==> src/rtl/program_counter_seq.sv <==
// Program counter with stall-tolerant redirect latch, permanent halt and PC write counter.
// Latency: one cycle from inputs to registered outputs; updatePC=0 stalls the PC and parks redirects in HOLD.
// Build option PC_ALIGN_CHECK_EN sends misaligned redirects to TRAP_PC and pulses align_fault.
module program_counter_seq #(
  parameter int unsigned     PC_W     = 32,
  parameter logic [PC_W-1:0] RESET_PC = '0,
  parameter int unsigned     INC      = 4,
  parameter int unsigned     CNT_W    = 32,
  parameter logic [PC_W-1:0] TRAP_PC  = PC_W'('h80)
) (
  input  logic             CLK,
  input  logic             RST,
  input  logic             updatePC,
  input  logic [1:0]       pcSel,
  input  logic [PC_W-1:0]  branch,
  input  logic [PC_W-1:0]  jump,
  input  logic [PC_W-1:0]  rdat1,
  input  logic             halt,
  output logic [PC_W-1:0]  pc,
  output logic             pending,
  output logic             halted,
  output logic [CNT_W-1:0] upd_cnt,
  output logic             align_fault
);

  typedef enum logic [1:0] {
    S_RUN    = 2'b00,
    S_HOLD   = 2'b01,
    S_HALTED = 2'b10
  } state_t;

  state_t           state_q, state_n;
  logic [PC_W-1:0]  pc_q, pc_n;
  logic [PC_W-1:0]  pend_q, pend_n;
  logic [CNT_W-1:0] cnt_q, cnt_n;
  logic             pending_q, halted_q, af_q, af_n;

  logic [PC_W-1:0]  tgt;
  logic [PC_W-1:0]  seq_pc;
  logic [PC_W-1:0]  redir_val;
  logic             pc_wr;
  logic             redirect;
  logic             align_hit;

  assign seq_pc = pc_q + PC_W'(INC);

  always_comb begin
    tgt = rdat1;
    case (pcSel)
      2'b01:   tgt = branch;
      2'b10:   tgt = jump;
      default: tgt = rdat1;
    endcase
  end

  always_comb begin
    state_n   = state_q;
    pend_n    = pend_q;
    pc_n      = pc_q;
    cnt_n     = cnt_q;
    af_n      = 1'b0;
    pc_wr     = 1'b0;
    redirect  = 1'b0;
    redir_val = tgt;
    align_hit = 1'b0;

    case (state_q)
      S_RUN: begin
        if (halt) begin
          state_n = S_HALTED;
          pend_n  = '0;
        end else if (updatePC) begin
          pc_wr    = 1'b1;
          redirect = (pcSel != 2'b00);
        end else if (pcSel != 2'b00) begin
          pend_n  = tgt;
          state_n = S_HOLD;
        end
      end
      S_HOLD: begin
        if (halt) begin
          state_n = S_HALTED;
          pend_n  = '0;
        end else if (updatePC) begin
          // A fresh redirect in the release cycle beats the parked one.
          pc_wr     = 1'b1;
          redirect  = 1'b1;
          redir_val = (pcSel != 2'b00) ? tgt : pend_q;
          pend_n    = '0;
          state_n   = S_RUN;
        end else if (pcSel != 2'b00) begin
          pend_n = tgt;
        end
      end
      S_HALTED: begin
        state_n = S_HALTED;
      end
      default: begin
        state_n = S_RUN;
        pend_n  = '0;
      end
    endcase

`ifdef PC_ALIGN_CHECK_EN
    align_hit = pc_wr && redirect && (redir_val[1:0] != 2'b00);
`endif

    if (pc_wr) begin
      cnt_n = cnt_q + 1'b1;
      af_n  = align_hit;
      if (!redirect)
        pc_n = seq_pc;
      else if (align_hit)
        pc_n = TRAP_PC;
      else
        pc_n = redir_val;
    end
  end

  always_ff @(posedge CLK) begin
    if (RST) begin
      state_q   <= S_RUN;
      pc_q      <= RESET_PC;
      pend_q    <= '0;
      cnt_q     <= '0;
      pending_q <= 1'b0;
      halted_q  <= 1'b0;
      af_q      <= 1'b0;
    end else begin
      state_q   <= state_n;
      pc_q      <= pc_n;
      pend_q    <= pend_n;
      cnt_q     <= cnt_n;
      pending_q <= (state_n == S_HOLD);
      halted_q  <= (state_n == S_HALTED);
      af_q      <= af_n;
    end
  end

  assign pc          = pc_q;
  assign pending     = pending_q;
  assign halted      = halted_q;
  assign upd_cnt     = cnt_q;
  assign align_fault = af_q;

endmodule

==> config.mk <==
export PLATFORM = asap7
export DESIGN_NAME = program_counter_seq
export DESIGN_NICKNAME = d
export VERILOG_FILES = /design/src/rtl/program_counter_seq.sv
export SDC_FILE = /design/constraint.sdc
export NUM_CORES = 1
export LEC_CHECK = 0
export ABC_AREA = 1
export BUFFER_PORTS_ARGS = -buffer_cell BUFx2_ASAP7_75t_R
export CORE_MARGIN = 0.75
export CORE_UTILIZATION = 27
export CORNER = WC
export CTS_CLUSTER_DIAMETER = 15
export DETAILED_ROUTE_END_ITERATION = 12
export GPL_TIMING_DRIVEN = 0
export MAX_ROUTING_LAYER = M5
export SYNTH_ARGS = -nofsm -noshare
export SYNTH_HDL_FRONTEND = slang
export SYNTH_SLANG_ARGS = --single-unit
==> constraint.sdc <==
# times in ps, capacitances in fF
create_clock -name CLK -period 530 [get_ports CLK]
set_clock_uncertainty 5 [all_clocks]
set_input_delay 132.5 -clock CLK [delete_from_list [all_inputs] [get_ports CLK]]
set_output_delay 132.5 -clock CLK [all_outputs]
set_load 5 [all_outputs]
==> results of run 1 <==
==> layer usage <==
| layer | vias to the layer above | wire [um] | GRT usage |
|---|---|---|---|
| M1 | 3696 | - | - |
| M7 | - | 0 | - |
| M6 | 0 | 0 | - |
| M2 | 4899 | 1360 | 0.190 |
| M3 | 498 | 1410 | 0.147 |
| M4 | 66 | 245 | 0.0184 |
| M5 | 0 | 47 | 0.0108 |
==> state kept, by name, indices dropped and copies added, names as in the netlist <==
register  cells
upd_cnt      32
pending       1
pc           32
state_q       1
pend_q       32
==> through the flow <==
| step | utilization | hold slack (ps) | setup slack [ps] | instance area, um^2 |
|---|---|---|---|---|
| after floorplan | - | 82.9 | 99.8 | 115 |
| after global placement | 0.312 | 87.1 | 30.8 | 132 |
| after detailed placement | 0.312 | 88.6 | 29.9 | 132 |
| after CTS | 0.317 | 80.1 | 6.19 | 134 |
| after global routing | 0.317 | 78.2 | 11.3 | 134 |
| final | 0.317 | 83.0 | 31.5 | 134 |
==> cell families after synthesis <==
| kind of cell | count (synthesis) | share of synthesized area |
|---|---|---|
| simple gates | 408 | 0.332 |
| other cells | 1 | 0.000379 |
| xor+xnor | 10 | 0.0139 |
| flops | 98 | 0.248 |
| compound gates | 322 | 0.314 |
| buf+inv | 182 | 0.0919 |
==> tightest hold or removal path, stage by stage <==
cell     delay [ps]
BUFx2            24
AOI21x1          19
OA21x2           33
OAI21x1          13
==> layout make-up <==
class | count | area, um^2 | share of cell area
Tap cell | 152 | 4.43 | 0.0331
Clock inverter | 5 | 0.729 | 0.00544
Tie cell | 1 | 0.0437 | 0.000326
Sequential cell | 98 | 28.6 | 0.213
Buffer | 52 | 4.61 | 0.0344
Inverter | 129 | 5.96 | 0.0445
Timing Repair Buffer | 166 | 12.1 | 0.0902
Multi-Input combinational cell | 740 | 76.2 | 0.568
Clock buffer | 11 | 1.43 | 0.0107
==> path summary, 6_finish.rpt <==
kind / startpoint / to / slack, ps / cells after the start
setup reg to reg: pc[2] / pc[29] / 85 / 9
hold / removal: rdat1[2] / pend_q[2] / 83 / 4
setup / recovery: pending / pending / 31 / 3
hold reg to reg: pend_q[2] / pend_q[2] / 90 / 2
==> power by group through the flow <==
stage	combinational (mW)	sequential, mW	clock, mW
5_1_grt	0.114	0.187	0.120
4_1_cts	0.109	0.187	0.115
3_5_place_dp	0.109	0.194	0
2_1_floorplan	0.0810	0.193	0
3_3_place_gp	0.109	0.194	0
6_report	0.109	0.186	0.114
==> cell usage in the layout (no fill, tap or decap), drive strengths merged, types with 40 or more instances in the layout <==
| master | synthesis | layout |
|---|---|---|
| INV | 129 | 133 |
| BUF | 53 | 229 |
| NAND2 | 126 | 126 |
| DFFHQN | 98 | 98 |
| AOI21 | 106 | 106 |
| AND2 | 56 | 56 |
| AND3 | 40 | 40 |
| AO21 | 88 | 88 |
| OAI21 | 62 | 62 |
| NOR2 | 133 | 133 |
==> timing repair <==
item | in CTS | in global routing
setup endpoints to repair | 1 | 1
setup buffers | 0 | 0
resized for setup | 1 | 1
==> flow_metrics.tcl, run 1 <==
set metrics [dict create \
    outcome "finished, final reports clean" \
    ys_top_cells_by_count "NOR2x1 (127), NAND2x1 (123), INVx1 (117), AOI21x1 (106), DFFHQNx1 (98)" \
    crit_chain "BUFx2, INVx3, BUFx2" \
    core_um2 423 \
    hold_violations 0 \
    netlist.area_leader.share 0.248 \
    hpwl_um 2530 \
    vias 9159 \
    dieWidth_um 22.2 \
    worstPathArrival_ps 361 \
    cts_hold_buf 0 \
    path_buf_inv 3 \
    area_growth_pct 16.2 \
    grt_pass1_vias 8687 \
    crit_family "buffers and inverters" \
    ys_top_cells_by_area "DFFHQNx1 (25%), AOI21x1 (11%), NOR2x1 (9.6%)" \
    first_pass_iters 4 \
    setup_viol 0 \
    p_seq_frac 0.456 \
    switching_share 0.338 \
    fmax_mhz 2010 \
    grt_overflow 0 \
    cts_sinks 98 \
    port_buffers 166 \
    maxSlewHeadroom 0.630 \
    clk_latency_ps 105 \
    power_density_mw_per_mm2 3050 \
    switching_power_mw 0.138 \
    p_int_mw 0.269 \
    nNetsFinal 1299 \
    grt_pass1_wl_um 4600 \
    cpPeakStageDelay_ps 83 \
    rows 76 \
    drv_slew 0 \
    avgSynthCellArea_um2 0.113 \
    cp-start-kind "register" \
    nFillCells 2028 \
    place_congestion 0.663 \
    final_layout_size_suffix_gt1_frac 0.300 \
    crit_top_cell "BUFx2" \
    fp.dieArea_um2 492 \
    pwr-share-clk 0.278 \
    cts_buffers 9 \
    io-pin-count 169 \
    drtAntennaViolNets 0 \
    syn_inst 1021 \
    post_synth_instance_area_um2 115 \
    yosys_warnings 1 \
    timing_worst_slew_pin_value_ps 118 \
    critPathMaxFanout 18 \
    yosysSeqAreaShare 0.248 \
    final.setup.tns_ps 0 \
    max-cap-violations 0 \
    synth_fp_nets 1123 \
    wl_per_cell_um 2.26 \
    synth.distinct_cells 38 \
    min_period_ps 499 \
    clkTransAtPathRegs_ps 52 \
    min_path_type "in2reg" \
    start_util 0.273 \
    grt_max_degree 19 \
    ctsRootBufferMaster "BUFx4" \
    power_frac_comb 0.266 \
    power_mw 0.409 \
    wl_um 3070 \
    die_h_um 22.2 \
    ys.flop_type "DFFHQNx1" \
    critPathCaptureType "output port" \
    rsz0062_at_grt "no" \
    finalCritPeriodShare 0.941 \
    finalNonFillerCells 1354 \
    p_leak_nw 1590 \
    drtIter0Drc 108 \
    cts-htree-levels 3 \
    yosysMostFrequentCell "NOR2x1" \
    ys_ff_latch 98 \
    placed_cells 1339 \
    vdd_ir_drop_max_v 0.00147 \
    synthArstFlopShare 0 \
    grt_usage 0.0983 \
    slowest_stage "DFFHQNx1" \
    critPathRequiredTime_ps 393 \
    drc 0 \
    critPathKind "reg2out" \
    via_per_inst 6.76 \
    antenna-diode-count 0 \
    cts_tree "done" \
    clock_path_buffers 2 \
    synth_top_area_cell "DFFHQNx1" \
]
Power figures use the tool's default switching activity.
==> run 2, diff against run 1 <==
Settings changed: PLACE_DENSITY_LB_ADDON set to 0.3.
==> run 2 against run 1 <==
Worst hold slack got worse by 2.6 ps. Clock-buffer cell count fell by 1. Wire length up 0.36%. Cell count barely moved. Critical path depth rose by 1. Critical path type unchanged. Critical endpoint unchanged. Largest cell class unchanged.
==> flow_metrics.tcl, run 2 (synthesis results as in run 1) <==
set metrics [dict create \
    outcome "finished, final reports clean" \
    final_util 0.317 \
    clock_path_buffers 2 \
    vias 9069 \
    placed_cells 1339 \
    mostFrequentLayoutCells "BUFx2 (195), NOR2x1 (127), NAND2x1 (123), INVx1 (116), AOI21x1 (106)" \
    reg2reg_slack_ps 86 \
    grt_overflow 0 \
    cts-htree-levels 3 \
    clk_latency_ps 104 \
    port_buffers 166 \
    use_m4 0.0195 \
    clkTransAtPathRegs_ps 49 \
    wl_um 3080 \
    grt_pass1_vias 8514 \
    die_h_um 22.2 \
    vdd_ir_drop_max_v 0.00134 \
    finalNonFillerCells 1355 \
    cp-start-kind "register" \
    critPathCapture "pending" \
    p_leak_nw 1590 \
    dieWidth_um 22.2 \
    drtIter0Drc 119 \
    cts_buffers 9 \
    via_per_inst 6.69 \
    rows 76 \
    ctsRootBufferMaster "BUFx4" \
    setup_viol 0 \
    r2r_start "pc[2]" \
    grt_pass1_wl_um 4640 \
    fmax_mhz 1960 \
    holdWs_ps 80.4 \
    rsz0062_at_grt "no" \
    wl_per_cell_um 2.27 \
    start_util 0.273 \
    critPathCaptureType "output port" \
    m3_usage 0.153 \
    cts_tree "done" \
    critPathMaxFanout 10 \
    maxSlewHeadroom 0.633 \
    reg2reg_to "pc[23]" \
    drv_slew 0 \
    grt-busiest-layer "M2" \
    grt_usage 0.100 \
    worstPathArrival_ps 372 \
    final_layout_size_suffix_gt1_frac 0.301 \
    first_pass_iters 3 \
    drtAntennaViolNets 0 \
    final.setup.tns_ps 0 \
    use_m2 0.186 \
    cts_sinks 98 \
    place_congestion 0.618 \
    critPathRequiredTime_ps 393 \
    r2r_cells 8 \
    drc 0 \
    nFillCells 2123 \
    final_common_cell "BUFx2" \
    core_um2 423 \
    power_density_mw_per_mm2 2990 \
    min_period_ps 510 \
    timing_worst_slew_pin_value_ps 117 \
    finalCritPeriodShare 0.962 \
    io-pin-count 169 \
    max-cap-violations 0 \
    grt_max_degree 19 \
    area_growth_pct 16.3 \
    hold_violations 0 \
    power_mw 0.402 \
    hpwl_um 2540 \
    critPathKind "reg2out" \
    antenna-diode-count 0 \
    min_path_cells 4 \
    fp.dieArea_um2 492 \
    startpoint "pending" \
    min_path_type "in2reg" \
    nNetsFinal 1300 \
]
[run 2: cell types whose count changed in the layout (fill, tap and decap cells not counted), sizes merged]
| cell | before | now |
|---|---|---|
| CKINVDC | 1 | 2 |
[run 2: layer usage]
layer	routed length, um	up-vias
M1	-	3698
M2	1340	4899
M3	1460	416
M4	218	56
M5	62	0
M6	0	0
M7	0	-
[run 2: through the flow]
step           setup WS, ps  cell area, um^2
6_report               20.0              134
5_1_grt                1.52              134
4_1_cts                1.10              134
3_5_place_dp           29.0              132
3_3_place_gp           31.6              132
2_1_floorplan          99.8              115
[run 2: worst min-delay path by stage]
stage	startpoint	endpoint	slack [ps]
2_1_floorplan	upd_cnt[14]	upd_cnt[14]	83
3_3_place_gp	pend_q[3]	pend_q[3]	87
3_5_place_dp	pend_q[3]	pend_q[3]	89
4_1_cts	rdat1[2]	pc[2]	74
5_1_grt	rdat1[2]	pc[2]	73
6_report	rdat1[2]	pc[2]	80
[run 2: timing repair]
item	4_1_cts	5_1_grt
resized for setup	4	2
hold buffers	0	0
cloned	0	0
setup buffers	0	0
setup endpoints to repair	1	1
[run 2: cell type report]
| type | count | area [um^2] | share of cell area |
|---|---|---|---|
| plain buffers | 53 | 4.72 | 0.0352 |
| clock buffers | 10 | 1.12 | 0.00836 |
| clock inverters | 6 | 1.06 | 0.00793 |
| inverters | 129 | 5.98 | 0.0445 |
| multi-input cells | 740 | 76.2 | 0.568 |
| flip-flops and latches | 98 | 28.6 | 0.213 |
| well taps | 152 | 4.43 | 0.0330 |
| tie cells | 1 | 0.0437 | 0.000326 |
| repair buffers | 166 | 12.1 | 0.0902 |
[run 2: critical path, stage by stage (launching register included)]
cell	delay (ps)
DFFHQNx1	82
BUFx2	58
INVx4	34
BUFx4f	47
BUFx3	44
[run 2: report_power, final]
part	total [mW]	leakage (nW)	internal, mW	switching (mW)
Clock	0.107	31.2	0.0374	0.0698
Combinational	0.108	1300	0.0441	0.0628
Sequential	0.187	254	0.179	0.00700
==> run 3, diff against run 2 <==
Settings changed: PLACE_DENSITY set to 0.46, PLACE_DENSITY_LB_ADDON 0.3 to not set.
==> run 3 against run 2 <==
Combinational power hardly changed. Largest cell class unchanged. Critical path type unchanged. Final area is 0.30% lower. Sequential cell count stayed put. Largest power group unchanged.
==> flow_metrics.tcl, run 3 (synthesis results as in run 1) <==
set metrics [dict create \
    outcome "finished, final reports clean" \
    clkTransAtPathRegs_ps 47 \
    min_path_cells 4 \
    final.setup.tns_ps 0 \
    hpwl_um 2640 \
    cts_sinks 98 \
    io-pin-count 169 \
    cts_tree "done" \
    grt_pass1_wl_um 4810 \
    ctsRootBufferMaster "BUFx4" \
    critPathMaxFanout 18 \
    first_pass_iters 3 \
    rows 76 \
    min_period_ps 501 \
    vdd_ir_drop_max_v 0.00107 \
    cpPeakStageDelay_ps 80 \
    wl_m4_um 191 \
    nFillCells 2170 \
    die_h_um 22.2 \
    start_util 0.273 \
    drv_slew 0 \
    post_cts.repair.setup_buffers 0 \
    final_common_cell "BUFx2" \
    grt_pass1_vias 8642 \
    timing_worst_slew_pin_value_ps 119 \
    max-cap-violations 0 \
    finalCritPeriodShare 0.946 \
    critPathKind "reg2out" \
    area_growth_pct 16.0 \
    critPathCaptureType "output port" \
    reg2reg_slack_ps 80 \
    crit_top_cell "BUFx2" \
    rsz0062_at_grt "no" \
    port_buffers 166 \
    setup_viol 0 \
    maxSlewHeadroom 0.627 \
    place_congestion 0.614 \
    min_path_type "in2reg" \
    power_mw 0.409 \
    worstPathArrival_ps 364 \
    slowest_stage "DFFHQNx1" \
    critPathRequiredTime_ps 393 \
    clk_latency_ps 107 \
    cts-htree-levels 3 \
    fmax_mhz 1990 \
    r2r_cells 8 \
    cp-start-kind "register" \
    grt_max_degree 19 \
    mostFrequentLayoutCells "BUFx2 (198), NOR2x1 (127), NAND2x1 (123), INVx1 (116), AOI21x1 (106)" \
    fp.dieArea_um2 492 \
    crit_chain "BUFx2, INVx3, BUFx2" \
    wl_per_cell_um 2.38 \
    power_density_mw_per_mm2 3050 \
    drtAntennaViolNets 0 \
    drc 0 \
    core_um2 423 \
    cts_hold_buf 0 \
    regArea_um2 28.6 \
    nNetsFinal 1299 \
    drt-m2-wl_um 1480 \
    holdWs_ps 78.7 \
    p_leak_nw 1590 \
    grt_usage 0.105 \
    dieWidth_um 22.2 \
    multiInputGateArea_um2 76.2 \
    antenna-diode-count 0 \
    via_per_inst 6.63 \
    cts_buffers 9 \
    wl_um 3220 \
    vias 8977 \
    drtIter0Drc 96 \
    grt_overflow 0 \
    final_layout_size_suffix_gt1_frac 0.300 \
    clock_path_buffers 2 \
    wl_m3_um 1490 \
    final_util 0.316 \
    hold_violations 0 \
]
[run 3: cell count changes in the layout (fill, tap and decap cells not counted)]
cell | before | now
INVx4 | 3 | 2
CKINVDCx8 | 1 | 0
BUFx4f | 4 | 3
INVx3 | 2 | 5
CKINVDCx5p33 | 1 | 0
INVx6 | 3 | 0
BUFx2 | 195 | 198
BUFx3 | 14 | 13
BUFx24 | 0 | 1
[run 3: report_power, final]
part,total [mW],internal (mW),switching [mW]
clock,0.114,0.0497,0.0638
combinational,0.109,0.0440,0.0633
sequential,0.187,0.179,0.00697
[run 3: metrics by stage]
| step | std cells | worst slack (ps) | cell area, um^2 |
|---|---|---|---|
| global route | 1354 | 8.84 | 134 |
| detailed placement | 1339 | 24.2 | 132 |
| finish | 1354 | 28.6 | 134 |
| CTS | 1354 | 1.98 | 134 |
| global placement | 1339 | 23.5 | 132 |
| floorplan | 1021 | 99.8 | 115 |
[run 3: layer usage]
| metal | vias to the layer above | track usage | part of all wire |
|---|---|---|---|
| M1 | 3696 | - | - |
| M2 | 4867 | 0.200 | 0.46 |
| M3 | 360 | 0.157 | 0.46 |
| M4 | 54 | 0.0204 | 0.059 |
| M5 | 0 | 0.0167 | 0.017 |
| M6 | 0 | - | 0 |
| M7 | - | - | 0 |
[run 3: path summary, 6_finish.rpt]
| check | from | to |
|---|---|---|
| worst max register to register | pc[2] | pc[23] |
| worst min register to register | upd_cnt[14] | upd_cnt[14] |
| worst max-delay path | pending | pending |
| worst min-delay path | rdat1[2] | pc[2] |
[run 3: repair_timing]
item | 4_1_cts | 5_1_grt
resized for setup | 1 | 1
endpoints found under the hold margin | 0 | 0
endpoints found under the setup margin | 1 | 1
[run 3: cell type report]
type | count | share of cell area
flip-flops and latches | 98 | 0.213
tie cells | 1 | 0.000327
clock buffers | 13 | 0.0127
plain buffers | 52 | 0.0344
well taps | 152 | 0.0331
repair buffers | 166 | 0.0904
inverters | 129 | 0.0445
clock inverters | 3 | 0.00163
multi-input cells | 740 | 0.569
[run 3: worst max-delay path: cells and delay by family, from the launching register on]
kind	cells	cell delay, ps
buffers and inverters	3	176
DFF	1	80
